`src/rtl/bitnet_seq_pkg.sv`:
```
// Shared types and constants for the layer-wavefront sequencer.
package bitnet_seq_pkg;

   typedef enum logic [2:0] {
      S_IDLE     = 3'd0,
      S_INIT     = 3'd1,
      S_FWD      = 3'd2,
      S_WAIT_ERR = 3'd3,
      S_BWD      = 3'd4
   } seq_state_t;

   // Feedback taps 16,14,13,11 for a left-shifting Fibonacci register.
   localparam logic [15:0] LFSR_TAPS    = 16'hB400;
   localparam logic [15:0] DEFAULT_SEED = 16'hACE1;

endpackage

```
`src/rtl/lfsr16.sv`:
```
// 16-bit Fibonacci LFSR; free-runs every cycle, synchronous load of the seed.
module lfsr16
   import bitnet_seq_pkg::*;
(
   input  logic        clk_in,
   input  logic        load_in,
   input  logic [15:0] seed_in,
   output logic [15:0] state_out
);

   logic [15:0] lfsr_q;
   logic [15:0] lfsr_d;

   always_comb begin
      lfsr_d = {lfsr_q[14:0], ^(lfsr_q & LFSR_TAPS)};
   end

   always_ff @(posedge clk_in) begin
      if (load_in) begin
         lfsr_q <= seed_in;
      end else begin
         lfsr_q <= lfsr_d;
      end
   end

   assign state_out = lfsr_q;

endmodule

```
`src/rtl/prop_sequencer.sv`:
```
// Layer-wavefront sequencer: forward strobes front-to-back, optional error
// handshake, backward strobes back-to-front, plus network reset and osc seeds.
//
//   state    | meaning
//   ---------+------------------------------------------------------------
//   IDLE     | waiting for init or a pass request
//   INIT     | net_rst_out held for INIT_CYCLES cycles
//   FWD      | fd_prop strobe walking up; tail_q marks the result/done cycle
//   WAIT_ERR | result reported, waiting for the external error vector
//   BWD      | bk_prop strobe walking down; tail_q marks the done cycle
module prop_sequencer
   import bitnet_seq_pkg::*;
#(
   parameter int          N_LAYERS    = 4,
   parameter int          INIT_CYCLES = 2,
   parameter logic [15:0] SEED        = DEFAULT_SEED
) (
   input  logic                clk_in,
   input  logic                rst_in,
   input  logic                init_in,
   input  logic                req_valid_in,
   input  logic                req_train_in,
   output logic                req_ready_out,
   input  logic                err_valid_in,
   output logic                err_ready_out,
   output logic [N_LAYERS-1:0] fd_prop_out,
   output logic [N_LAYERS-1:0] bk_prop_out,
   output logic                net_rst_out,
   output logic [N_LAYERS-1:0] osc_out,
   output logic                result_valid_out,
   output logic                done_out,
   output logic                busy_out
);

   localparam int IDX_W = (N_LAYERS > 1) ? $clog2(N_LAYERS) : 1;
   localparam int CNT_W = (INIT_CYCLES > 1) ? $clog2(INIT_CYCLES) : 1;
   localparam logic [IDX_W-1:0]    IDX_LAST = IDX_W'(N_LAYERS - 1);
   localparam logic [CNT_W-1:0]    CNT_LOAD = CNT_W'(INIT_CYCLES - 1);
   localparam logic [N_LAYERS-1:0] STROBE_ONE = N_LAYERS'(1);

   seq_state_t          state_q, state_d;
   logic [IDX_W-1:0]    idx_q, idx_d;
   logic [CNT_W-1:0]    cnt_q, cnt_d;
   logic                tail_q, tail_d;
   logic                train_q, train_d;
   logic [N_LAYERS-1:0] fd_q, fd_d;
   logic [N_LAYERS-1:0] bk_q, bk_d;
   logic                rv_q, rv_d;
   logic                done_q, done_d;
   logic                err_rdy_q, err_rdy_d;
   logic                net_rst_q, net_rst_d;
   logic                busy_q, busy_d;
   logic                fd_en, bk_en;
   logic [15:0]         lfsr_w;
   logic                unused_lfsr_hi;

   lfsr16 u_lfsr (
      .clk_in    (clk_in),
      .load_in   (rst_in),
      .seed_in   (SEED),
      .state_out (lfsr_w)
   );

   assign unused_lfsr_hi = ^lfsr_w;

   always_comb begin
      state_d   = state_q;
      idx_d     = idx_q;
      cnt_d     = cnt_q;
      tail_d    = tail_q;
      train_d   = train_q;
      fd_en     = 1'b0;
      bk_en     = 1'b0;
      rv_d      = 1'b0;
      done_d    = 1'b0;
      err_rdy_d = 1'b0;
      net_rst_d = 1'b0;

      case (state_q)
         S_IDLE: begin
            if (init_in) begin
               state_d   = S_INIT;
               cnt_d     = CNT_LOAD;
               net_rst_d = 1'b1;
            end else if (req_valid_in) begin
               state_d = S_FWD;
               idx_d   = '0;
               tail_d  = 1'b0;
               train_d = req_train_in;
               fd_en   = 1'b1;
            end
         end
         S_INIT: begin
            if (cnt_q == '0) begin
               state_d = S_IDLE;
            end else begin
               cnt_d     = cnt_q - CNT_W'(1);
               net_rst_d = 1'b1;
            end
         end
         S_FWD: begin
            if (tail_q) begin
               state_d = S_IDLE;
               tail_d  = 1'b0;
            end else if (idx_q == IDX_LAST) begin
               rv_d = 1'b1;
               if (train_q) begin
                  state_d   = S_WAIT_ERR;
                  err_rdy_d = 1'b1;
               end else begin
                  done_d = 1'b1;
                  tail_d = 1'b1;
               end
            end else begin
               idx_d = idx_q + IDX_W'(1);
               fd_en = 1'b1;
            end
         end
         S_WAIT_ERR: begin
            if (err_valid_in) begin
               state_d = S_BWD;
               idx_d   = IDX_LAST;
               tail_d  = 1'b0;
               bk_en   = 1'b1;
            end else begin
               err_rdy_d = 1'b1;
            end
         end
         S_BWD: begin
            if (tail_q) begin
               state_d = S_IDLE;
               tail_d  = 1'b0;
            end else if (idx_q == '0) begin
               done_d = 1'b1;
               tail_d = 1'b1;
            end else begin
               idx_d = idx_q - IDX_W'(1);
               bk_en = 1'b1;
            end
         end
         default: begin
            state_d = S_IDLE;
            tail_d  = 1'b0;
         end
      endcase

      fd_d   = fd_en ? (STROBE_ONE << idx_d) : '0;
      bk_d   = bk_en ? (STROBE_ONE << idx_d) : '0;
      busy_d = (state_d != S_IDLE);
   end

   always_ff @(posedge clk_in) begin
      if (rst_in) begin
         state_q   <= S_IDLE;
         idx_q     <= '0;
         cnt_q     <= '0;
         tail_q    <= 1'b0;
         train_q   <= 1'b0;
         fd_q      <= '0;
         bk_q      <= '0;
         rv_q      <= 1'b0;
         done_q    <= 1'b0;
         err_rdy_q <= 1'b0;
         net_rst_q <= 1'b1;
         busy_q    <= 1'b0;
      end else begin
         state_q   <= state_d;
         idx_q     <= idx_d;
         cnt_q     <= cnt_d;
         tail_q    <= tail_d;
         train_q   <= train_d;
         fd_q      <= fd_d;
         bk_q      <= bk_d;
         rv_q      <= rv_d;
         done_q    <= done_d;
         err_rdy_q <= err_rdy_d;
         net_rst_q <= net_rst_d;
         busy_q    <= busy_d;
      end
   end

   // Only the handshake-ready is combinational so init wins in its own cycle.
   assign req_ready_out    = (state_q == S_IDLE) && !init_in;
   assign err_ready_out    = err_rdy_q;
   assign fd_prop_out      = fd_q;
   assign bk_prop_out      = bk_q;
   assign net_rst_out      = net_rst_q;
   assign osc_out          = lfsr_w[N_LAYERS-1:0];
   assign result_valid_out = rv_q;
   assign done_out         = done_q;
   assign busy_out         = busy_q;

endmodule

```
`config.mk`:
```
export PLATFORM = asap7
export DESIGN_NAME = prop_sequencer
export DESIGN_NICKNAME = d
export VERILOG_FILES = /design/src/rtl/bitnet_seq_pkg.sv /design/src/rtl/lfsr16.sv /design/src/rtl/prop_sequencer.sv
export SDC_FILE = /design/constraint.sdc
export NUM_CORES = 1
export LEC_CHECK = 0
export BUFFER_PORTS_ARGS = -buffer_cell BUFx2_ASAP7_75t_R
export CAP_MARGIN = 20
export CORE_MARGIN = 1
export CORE_UTILIZATION = 45
export CORNER = TC
export DETAILED_ROUTE_END_ITERATION = 16
export PLACE_DENSITY = 0.66
export SETUP_SLACK_MARGIN = 2.0
export SLEW_MARGIN = 20
export SYNTH_ARGS = -nofsm -noshare
export SYNTH_HDL_FRONTEND = slang
export SYNTH_SLANG_ARGS = --single-unit
```
`constraint.sdc`:
```
# times in ps, capacitances in fF
create_clock -name clk_in -period 320 [get_ports clk_in]
set_input_delay 64 -clock clk_in [delete_from_list [all_inputs] [get_ports clk_in]]
set_output_delay 64 -clock clk_in [all_outputs]
set_load 5 [all_outputs]
```
==> flow_summary.json, run 1 <==
{
  "n_fill_cell": 266,
  "leakagePower_nw": 23.2,
  "drc": 0,
  "fin_util_pct": 53.3,
  "hold_viol": 0,
  "grt_pass1_vias": 1396,
  "totalWireLength_um": 331,
  "power_density_nw_per_um2": 11200,
  "place_congestion": 0.494,
  "placedCellCount": 242,
  "wire_per_inst_um": 1.33,
  "pwr-share-comb_pct": 17.0,
  "syn_area_um2": 23.2,
  "finalCritPeriodShare_pct": 91.7,
  "grt_pass1_wl_um": 590,
  "relSlewSlack_pct": 60.3,
  "swShare_pct": 26.3,
  "syn_inst": 175,
  "area_growth_pct": 15.2,
  "dieArea_um2": 84.2,
  "drt_pass1_iterations": 2,
  "grt_usage_pct": 5.29,
  "outcome": "complete, no violations",
  "fp.dieH_um": 9.18,
  "p_int_mw": 0.220,
  "yosys_register_bits": 37,
  "dp_hpwl_um": 260,
  "fmax_mhz": 3410,
  "num_vias": 1361,
  "row_count": 26,
  "initial_core_util_pct": 46.3,
  "vdd_drop_max_v": 0.00282,
  "layout-drive-gt1-share_pct": 35.0,
  "rsz0062_at_grt": "no",
  "diodes": 0,
  "cp-end-kind": "output pin",
  "nets": 203,
  "pin_count": 24,
  "first_iter_violations": 16,
  "max_cap_violations": 0,
  "detail-route-antenna-nets": 0,
  "setup_ws_ps": 26.4,
  "io_buffers": 23,
  "grt_start_max_net_pins": 15,
  "cp.arrival_ps": 230,
  "crit_required_ps": 256,
  "fp.coreArea_um2": 50.0,
  "fin_cells": 249,
  "vias_per_cell": 5.47,
  "synth_fa_ha_area_share_pct": 0,
  "slew_violations": 0,
  "synth_comb_area_leader": "simple AND/OR/NAND/NOR gates",
  "clk_pin_slew_ps": 33,
  "cts_root_buffer": "BUFx2",
  "p_clk_share_pct": 32.0,
  "ys_seq_area_share_pct": 46.6,
  "tns_ps": 0,
  "setup_viol": 0,
  "clockBufferDepth": 2,
  "yosys.area_share.simple_pct": 21.3,
  "synth_compound_area_share_pct": 18.6,
  "clock_skew_ps": 4.88,
  "tightest_slew_ps": 127,
  "synth_nets": 181,
  "seqPwrFrac_pct": 51.0,
  "crit_type": "reg2out",
  "cts.repair.resized": 0,
  "synth_cell_types": 28,
  "overflow": 0,
  "place_area_um2": 25.7,
  "cts_setup_buffers": 0,
  "cts_made_buffers": 5,
  "preCtsSetupSlack_ps": 40.5,
  "final_area_um2": 26.7,
  "synth.avg_cell_area_um2": 0.132,
  "min_path_type": "in2reg",
  "cts_hold_buf": 0,
  "clk_latency_ps": 51,
  "ys.warnings.count": 1,
  "h-tree-depth": 2,
  "start_kind": "flop",
  "whs_ps": 39.2,
  "p_sw_mw": 0.0784,
  "die_w_um": 9.18,
  "cts_tree": "built",
  "cts_sinks": 37,
  "period_minus_slack_ps": 294,
  "worstPathMaxFanout": 12,
  "p_total_mw": 0.298,
  "synth_xor_area_share_pct": 3.46
}
-- cells in the mapped netlist --
cell | count | area, µm²
AND2x2 | 5 | 0.437
OA211x2 | 6 | 0.700
XNOR2x2 | 2 | 0.321
AND4x1 | 2 | 0.204
AOI211x1 | 3 | 0.525
INVx2 | 1 | 0.0583
NAND2x2 | 1 | 0.146
INVx1 | 30 | 1.31
NOR2x1 | 12 | 1.05
OR3x1 | 3 | 0.262
OR4x1 | 4 | 0.408
NAND2x1 | 15 | 1.31
OA21x2 | 12 | 1.22
AND3x2 | 1 | 0.102
DFFHQNx1 | 37 | 10.8
AND3x1 | 6 | 0.525
OA31x2 | 1 | 0.219
OR5x1 | 1 | 0.117
BUFx3 | 1 | 0.0875
AO21x1 | 9 | 0.787
OAI22x1 | 1 | 0.146
BUFx2 | 10 | 0.729
XOR2x2 | 3 | 0.481
NAND3x2 | 1 | 0.292
OAI21x1 | 4 | 0.467
BUFx6f | 1 | 0.146
AOI21x1 | 2 | 0.233
OR2x2 | 1 | 0.0875
-- metal layers --
layer,GRT usage (%),up-vias,wire length [µm]
M1,-,598,-
M2,11.8,695,139
M3,9.75,56,154
M4,2.44,12,26
M5,1.80,0,12
M6,0,0,0
M7,0,-,0
-- worst max-delay path, stage by stage (launching register included) --
cell	delay, ps
DFFHQNx2	90
AND2x2	33
AND3x1	24
BUFx2	28
-- area by class of cell --
cell class / instances / area, µm² / share of cell area [%]
flip-flops and latches: 37 / 10.8 / 40.5
well taps: 52 / 1.52 / 5.68
inverters: 31 / 1.37 / 5.14
clock buffers: 7 / 0.919 / 3.44
repair buffers: 27 / 2.03 / 7.60
multi-input cells: 95 / 10.0 / 37.7
-- registers in the layout (all words and copies together), names as in the netlist --
| register | cells |
|---|---|
| state_q | 3 |
| busy_out | 1 |
| idx_q | 2 |
| fd_prop_out | 4 |
| net_rst_out | 1 |
| result_valid_out | 1 |
| u_lfsr.state_out | 16 |
| train_q | 1 |
| cnt_q | 1 |
| done_out | 1 |
| bk_prop_out | 4 |
| err_ready_out | 1 |
| tail_q | 1 |
-- cell families after synthesis --
kind of cell | count (synthesis)
AO/OA/AOI/OAI | 38
flip-flops | 37
buffers and inverters | 43
AND/OR/NAND/NOR | 52
XOR/XNOR | 5
-- power groups by stage --
stage	registers, mW	clock network [mW]	logic, mW
finish	0.152	0.0955	0.0506
global route	0.152	0.101	0.0531
CTS	0.152	0.0973	0.0509
detailed placement	0.158	0	0.0507
global placement	0.158	0	0.0503
floorplan	0.156	0	0.0461
-- layout by cell type, fill, tap and decap left out --
| cell | Yosys | routed |
|---|---|---|
| DFFHQNx1 | 37 | 36 |
| INVx1 | 30 | 30 |
| BUFx2 | 10 | 28 |
| NAND2x1 | 15 | 15 |
| NOR2x1 | 12 | 12 |
| OA21x2 | 12 | 12 |
| AO21x1 | 9 | 9 |
| AND3x1 | 6 | 6 |
| OA211x2 | 6 | 6 |
| AND2x2 | 5 | 5 |
| OR4x1 | 4 | 4 |
| OAI21x1 | 4 | 4 |
| BUFx3 | 1 | 4 |
| XOR2x2 | 3 | 3 |
| OR3x1 | 3 | 3 |
| AOI211x1 | 3 | 3 |
| XNOR2x2 | 2 | 2 |
| AOI21x1 | 2 | 2 |
| AND4x1 | 2 | 2 |
| NAND2x2 | 1 | 1 |
| OR5x1 | 1 | 1 |
| AND3x2 | 1 | 1 |
| INVx2 | 1 | 1 |
| OR2x2 | 1 | 1 |
| OA31x2 | 1 | 1 |
| OAI22x1 | 1 | 1 |
| NAND3x2 | 1 | 1 |
| BUFx24 | 0 | 1 |
| BUFx4f | 0 | 1 |
| DFFHQNx2 | 0 | 1 |
-- path summary, 6_finish.rpt --
path                                   from                              end  slack, ps  depth (start not counted)
max                   state_q[0]$_SDFF_PP0_                    req_ready_out         26                          3
min                            req_train_in             train_q$_SDFFE_PP0P_         39                          2
min reg2reg  u_lfsr.state_out[9]$_SDFF_PP0_  u_lfsr.state_out[10]$_SDFF_PP1_         42                          1
max reg2reg           state_q[0]$_SDFF_PP0_        fd_prop_out[2]$_SDFF_PP0_         53                          5
No activity file was read; power rests on OpenSTA's default activity.
==> run 2, diff against run 1 <==
--- a/config.mk
+++ b/config.mk
@@ -16,4 +16,6 @@
 export SLEW_MARGIN = 20
 export SYNTH_ARGS = -nofsm -noshare
 export SYNTH_HDL_FRONTEND = slang
+export SYNTH_HIERARCHICAL = 1
+export SYNTH_MINIMUM_KEEP_SIZE = 0
 export SYNTH_SLANG_ARGS = --single-unit
==> run 2 against run 1 <==
Register-to-register slack lost 13 ps. Sequential share of layout area fell by 4.2 points. Sequential power increased by 3%. Synthesized cell count grew 23%. Worst hold slack worse by 1.4 ps. Non-clock buffer count is the same. Combinational power is 24% higher. First-iteration DRC count grew 63%. Clock-buffer cell count up 1. Flip-flop and latch count stayed put. Final cell count rose by 24%. Critical path type unchanged. Critical endpoint unchanged. Largest power group unchanged. Highest routed layer unchanged.
==> flow_summary.json, run 2 <==
{
  "outcome": "complete, no violations",
  "cp.arrival_ps": 222,
  "preCtsSetupSlack_ps": 45.5,
  "reg2reg_depth": 4,
  "nets": 259,
  "cts_made_buffers": 5,
  "num_vias": 1681,
  "clk_pin_slew_ps": 35,
  "die_w_um": 9.61,
  "relSlewSlack_pct": 70.9,
  "io_buffers": 23,
  "leakagePower_nw": 24.9,
  "layout_commonest_cell": "INVx1",
  "synth.avg_cell_area_um2": 0.121,
  "hold_viol": 0,
  "dp_hpwl_um": 289,
  "fp.coreArea_um2": 55.1,
  "place_congestion": 0.532,
  "clockBufferDepth": 2,
  "fmax_mhz": 3500,
  "largest_register_ffs": 16,
  "detail-route-antenna-nets": 0,
  "cts_hold_buf": 0,
  "path_cells": "NAND3x2, NOR2x1, BUFx2",
  "wl_m3_um": 177,
  "placedCellCount": 300,
  "cts.repair.resized": 0,
  "dieArea_um2": 92.4,
  "cts_root_buffer": "BUFx2",
  "vias_per_cell": 5.46,
  "row_count": 27,
  "drc": 0,
  "whs_ps": 37.8,
  "finalCritPeriodShare_pct": 89.4,
  "grt_start_max_net_pins": 27,
  "start_kind": "flop",
  "cts_setup_buffers": 0,
  "setup_viol": 0,
  "fin_cells": 308,
  "wl_m2_um": 155,
  "overflow": 0,
  "worstPathMaxFanout": 9,
  "diodes": 0,
  "cp-end-kind": "output pin",
  "layout-drive-gt1-share_pct": 31.9,
  "crit_slowest_cell": "DFFHQNx1",
  "cts_sinks": 37,
  "fp.dieH_um": 9.61,
  "wire_per_inst_um": 1.24,
  "syn_area_um2": 26.1,
  "period_minus_slack_ps": 286,
  "crit_type": "reg2out",
  "initial_core_util_pct": 47.3,
  "max_cap_violations": 0,
  "vdd_drop_max_v": 0.00201,
  "final_cell_mix": "INVx1, DFFHQNx1, BUFx2",
  "area_growth_pct": 14.0,
  "drt_pass1_iterations": 2,
  "power_density_nw_per_um2": 10400,
  "max_stage_delay_ps": 91,
  "clock_skew_ps": 4.98,
  "grt_pass1_wl_um": 630,
  "rsz0062_at_grt": "no",
  "syn_inst": 216,
  "h-tree-depth": 2,
  "grt_usage_pct": 5.51,
  "holdPathStages": 2,
  "min_path_type": "in2reg",
  "dr.max_layer_used": "M5",
  "clk_latency_ps": 53,
  "ys.warnings.count": 33,
  "slew_violations": 0,
  "pin_count": 24,
  "crit_required_ps": 256,
  "route.m4.wl_um": 32,
  "tns_ps": 0,
  "cts_tree": "built",
  "tightest_slew_ps": 93.0,
  "first_iter_violations": 26,
  "setup_ws_ps": 34.0,
  "totalWireLength_um": 381,
  "grt_pass1_vias": 1541
}
==> run 2: per-layer routing <==
metal  up-vias  track usage (%)
M1         729                -
M2         870             11.5
M3          64             10.2
M4          18             2.78
M5           0             2.62
M6           0                0
M7           -                0
==> run 2: stage by stage <==
step,instance area (µm²),utilization (%),total power [mW]
after floorplan,26.7,-,0.217
after CTS,29.7,53.9,0.310
after global placement,28.9,52.4,0.224
after detailed placement,28.9,52.4,0.224
after global routing,29.7,53.9,0.317
final,29.7,53.9,0.308
==> run 2: worst paths after layout <==
kind                                startpoint                            to  slack (ps)
setup / recovery         state_q[0]$_SDFF_PP0_                 req_ready_out          34
hold / removal                    req_train_in          train_q$_SDFFE_PP0P_          38
setup reg to reg         state_q[0]$_SDFF_PP0_     fd_prop_out[3]$_SDFF_PP0_          40
hold reg to reg   u_lfsr/state_out[11]$_DFF_P_  u_lfsr/state_out[12]$_DFF_P_          61
==> run 2: layout make-up <==
type / count / area (µm²)
fill: 312 / 25.4
multi-input combinational: 112 / 11.4
sequential: 37 / 10.8
inverter: 54 / 2.39
timing repair buffer: 27 / 2.03
tap: 54 / 1.57
clock buffer: 8 / 0.846
tie: 16 / 0.700
==> run 2: power by group <==
part	internal, mW	switching (mW)
combinational	0.0277	0.0348
sequential	0.148	0.00788
clock	0.0450	0.0444
==> run 2: critical path, delay by kind of cell, from the launching register on <==
kind	cells	cell delay, ps
flops	1	91
simple gates	2	49
buf+inv	1	28
==> run 3, diff against run 2 <==
--- a/config.mk
+++ b/config.mk
@@ -11,7 +11,7 @@
 export CORE_UTILIZATION = 45
 export CORNER = TC
 export DETAILED_ROUTE_END_ITERATION = 16
-export PLACE_DENSITY = 0.66
+export PLACE_DENSITY = 0.74
 export SETUP_SLACK_MARGIN = 2.0
 export SLEW_MARGIN = 20
 export SYNTH_ARGS = -nofsm -noshare
==> run 3 against run 2 <==
Non-clock buffer count unchanged. Largest power group unchanged. Clock skew decreased by 0.38 ps. Clock power decreased by 19%. Maximum frequency decreased by 1.5%. Setup slack got worse by 4.2 ps. Final area decreased by 0.74%.
==> flow_summary.json, run 3 (synthesis gave the netlist of run 2 again) <==
{
  "cts_setup_buffers": 0,
  "initial_core_util_pct": 47.3,
  "clock_skew_ps": 4.60,
  "final_cell_mix": "INVx1, DFFHQNx1, BUFx2",
  "r2r-end": "bk_prop_out[3]$_SDFF_PP0_",
  "grt_pass1_wl_um": 675,
  "max_cap_violations": 0,
  "fp.dieH_um": 9.61,
  "cp-end-kind": "output pin",
  "relSlewSlack_pct": 68.9,
  "slew_violations": 0,
  "crit_required_ps": 256,
  "outcome": "complete, no violations",
  "cts_hold_buf": 0,
  "layout-drive-gt1-share_pct": 31.9,
  "fin_util_pct": 53.5,
  "worstPathMaxFanout": 10,
  "diodes": 0,
  "grt_usage_pct": 5.84,
  "totalWireLength_um": 388,
  "r2r-start": "state_q[0]$_SDFF_PP0_",
  "h-tree-depth": 2,
  "min_path_type": "in2reg",
  "period_minus_slack_ps": 290,
  "hold_end": "state_q[0]$_SDFF_PP0_",
  "place_congestion": 0.486,
  "finalCritPeriodShare_pct": 90.7,
  "cts_made_buffers": 5,
  "cp_top_family": "flip-flops",
  "crit_slowest_cell": "DFFHQNx1",
  "grt_start_max_net_pins": 34,
  "wire_per_inst_um": 1.26,
  "hold_viol": 0,
  "cts_root_buffer": "BUFx2",
  "holdPathStages": 2,
  "setup_viol": 0,
  "tns_ps": 0,
  "clk_pin_slew_ps": 35,
  "vias_per_cell": 5.42,
  "layout_commonest_cell": "INVx1",
  "hold_path_startpoint": "rst_in",
  "n_fill_cell": 298,
  "pin_count": 24,
  "largest_register_ffs": 16,
  "dp_hpwl_um": 303,
  "grt_pass1_vias": 1620,
  "first_iter_violations": 44,
  "clk_latency_ps": 52,
  "setup_ws_ps": 29.8,
  "reg2reg_depth": 4,
  "area_growth_pct": 13.2,
  "power_density_nw_per_um2": 9850,
  "rsz0062_at_grt": "no",
  "clockBufferDepth": 2,
  "start_kind": "flop",
  "drt_pass1_iterations": 2,
  "vdd_drop_max_v": 0.00203,
  "tightest_slew_ps": 99.5,
  "dieArea_um2": 92.4,
  "overflow": 0,
  "row_count": 27,
  "cp_num_buf_inv": 1,
  "num_vias": 1669,
  "cts.repair.resized": 0,
  "reg2reg_slack_ps": 37,
  "cp.arrival_ps": 226,
  "cts_sinks": 37,
  "nets": 259,
  "fmax_mhz": 3450,
  "detail-route-antenna-nets": 0,
  "fp.coreArea_um2": 55.1,
  "leakagePower_nw": 24.5,
  "io_buffers": 23,
  "die_w_um": 9.61,
  "cts_tree": "built",
  "preCtsSetupSlack_ps": 41.5,
  "drc": 0,
  "max_stage_delay_ps": 94,
  "path_cells": "NAND3x2, NOR2x1, BUFx2",
  "crit_type": "reg2out"
}
[run 3: cell types whose count changed in the layout (fill, tap and decap cells not counted), sizes merged]
cell	previous run	this run
INV	54	55
BUF	35	34
[run 3: worst register-to-register path, stage by stage, from the launching register on]
cell and delay, ps:
DFFHQNx1 94, OR4x1 62, AO32x1 44, NAND3x1 32, AND4x2 40
[run 3: metal layers]
metal	vias to the layer above	GRT usage [%]	wire length (µm)
M7	-	0	0
M6	0	0	0
M5	0	2.33	17
M4	17	2.60	32
M3	84	12.2	189
M2	839	11.3	149
M1	729	-	-
[run 3: cell type report]
cell class / instances / area, µm² / share of cell area [%]
Clock buffer: 7 / 0.554 / 1.88
Clock inverter: 1 / 0.0729 / 0.247
Inverter: 54 / 2.39 / 8.10
Multi-Input combinational cell: 112 / 11.4 / 38.6
Sequential cell: 37 / 10.8 / 36.6
Tap cell: 54 / 1.57 / 5.34
Tie cell: 16 / 0.700 / 2.37
Timing Repair Buffer: 27 / 2.03 / 6.87
[run 3: per-stage QoR]
stage	instances	area [µm²]	total power, mW	hold WS [ps]
after floorplan	230	26.7	0.217	63.4
after global routing	308	29.5	0.300	29.8
after CTS	308	29.5	0.292	30.8
after global placement	300	28.9	0.224	64.7
final	308	29.5	0.291	32.5
after detailed placement	300	28.9	0.224	64.2
[run 3: worst max path at each step]
stage | startpoint | endpoint | slack, ps | cells past startpoint
3_3_place_gp | state_q[0]$_SDFF_PP0_ | bk_prop_out[3]$_SDFF_PP0_ | 45 | 4
2_1_floorplan | state_q[1]$_SDFF_PP0_ | bk_prop_out[3]$_SDFF_PP0_ | 70 | 5
6_report | state_q[0]$_SDFF_PP0_ | req_ready_out | 30 | 3
5_1_grt | state_q[0]$_SDFF_PP0_ | req_ready_out | 18 | 3
3_5_place_dp | state_q[0]$_SDFF_PP0_ | bk_prop_out[3]$_SDFF_PP0_ | 42 | 4
4_1_cts | state_q[0]$_SDFF_PP0_ | req_ready_out | 29 | 3
[run 3: power breakdown]
group | total, mW | internal, mW | switching [mW]
Sequential | 0.156 | 0.148 | 0.00786
Clock | 0.0720 | 0.0260 | 0.0460
Combinational | 0.0628 | 0.0277 | 0.0350
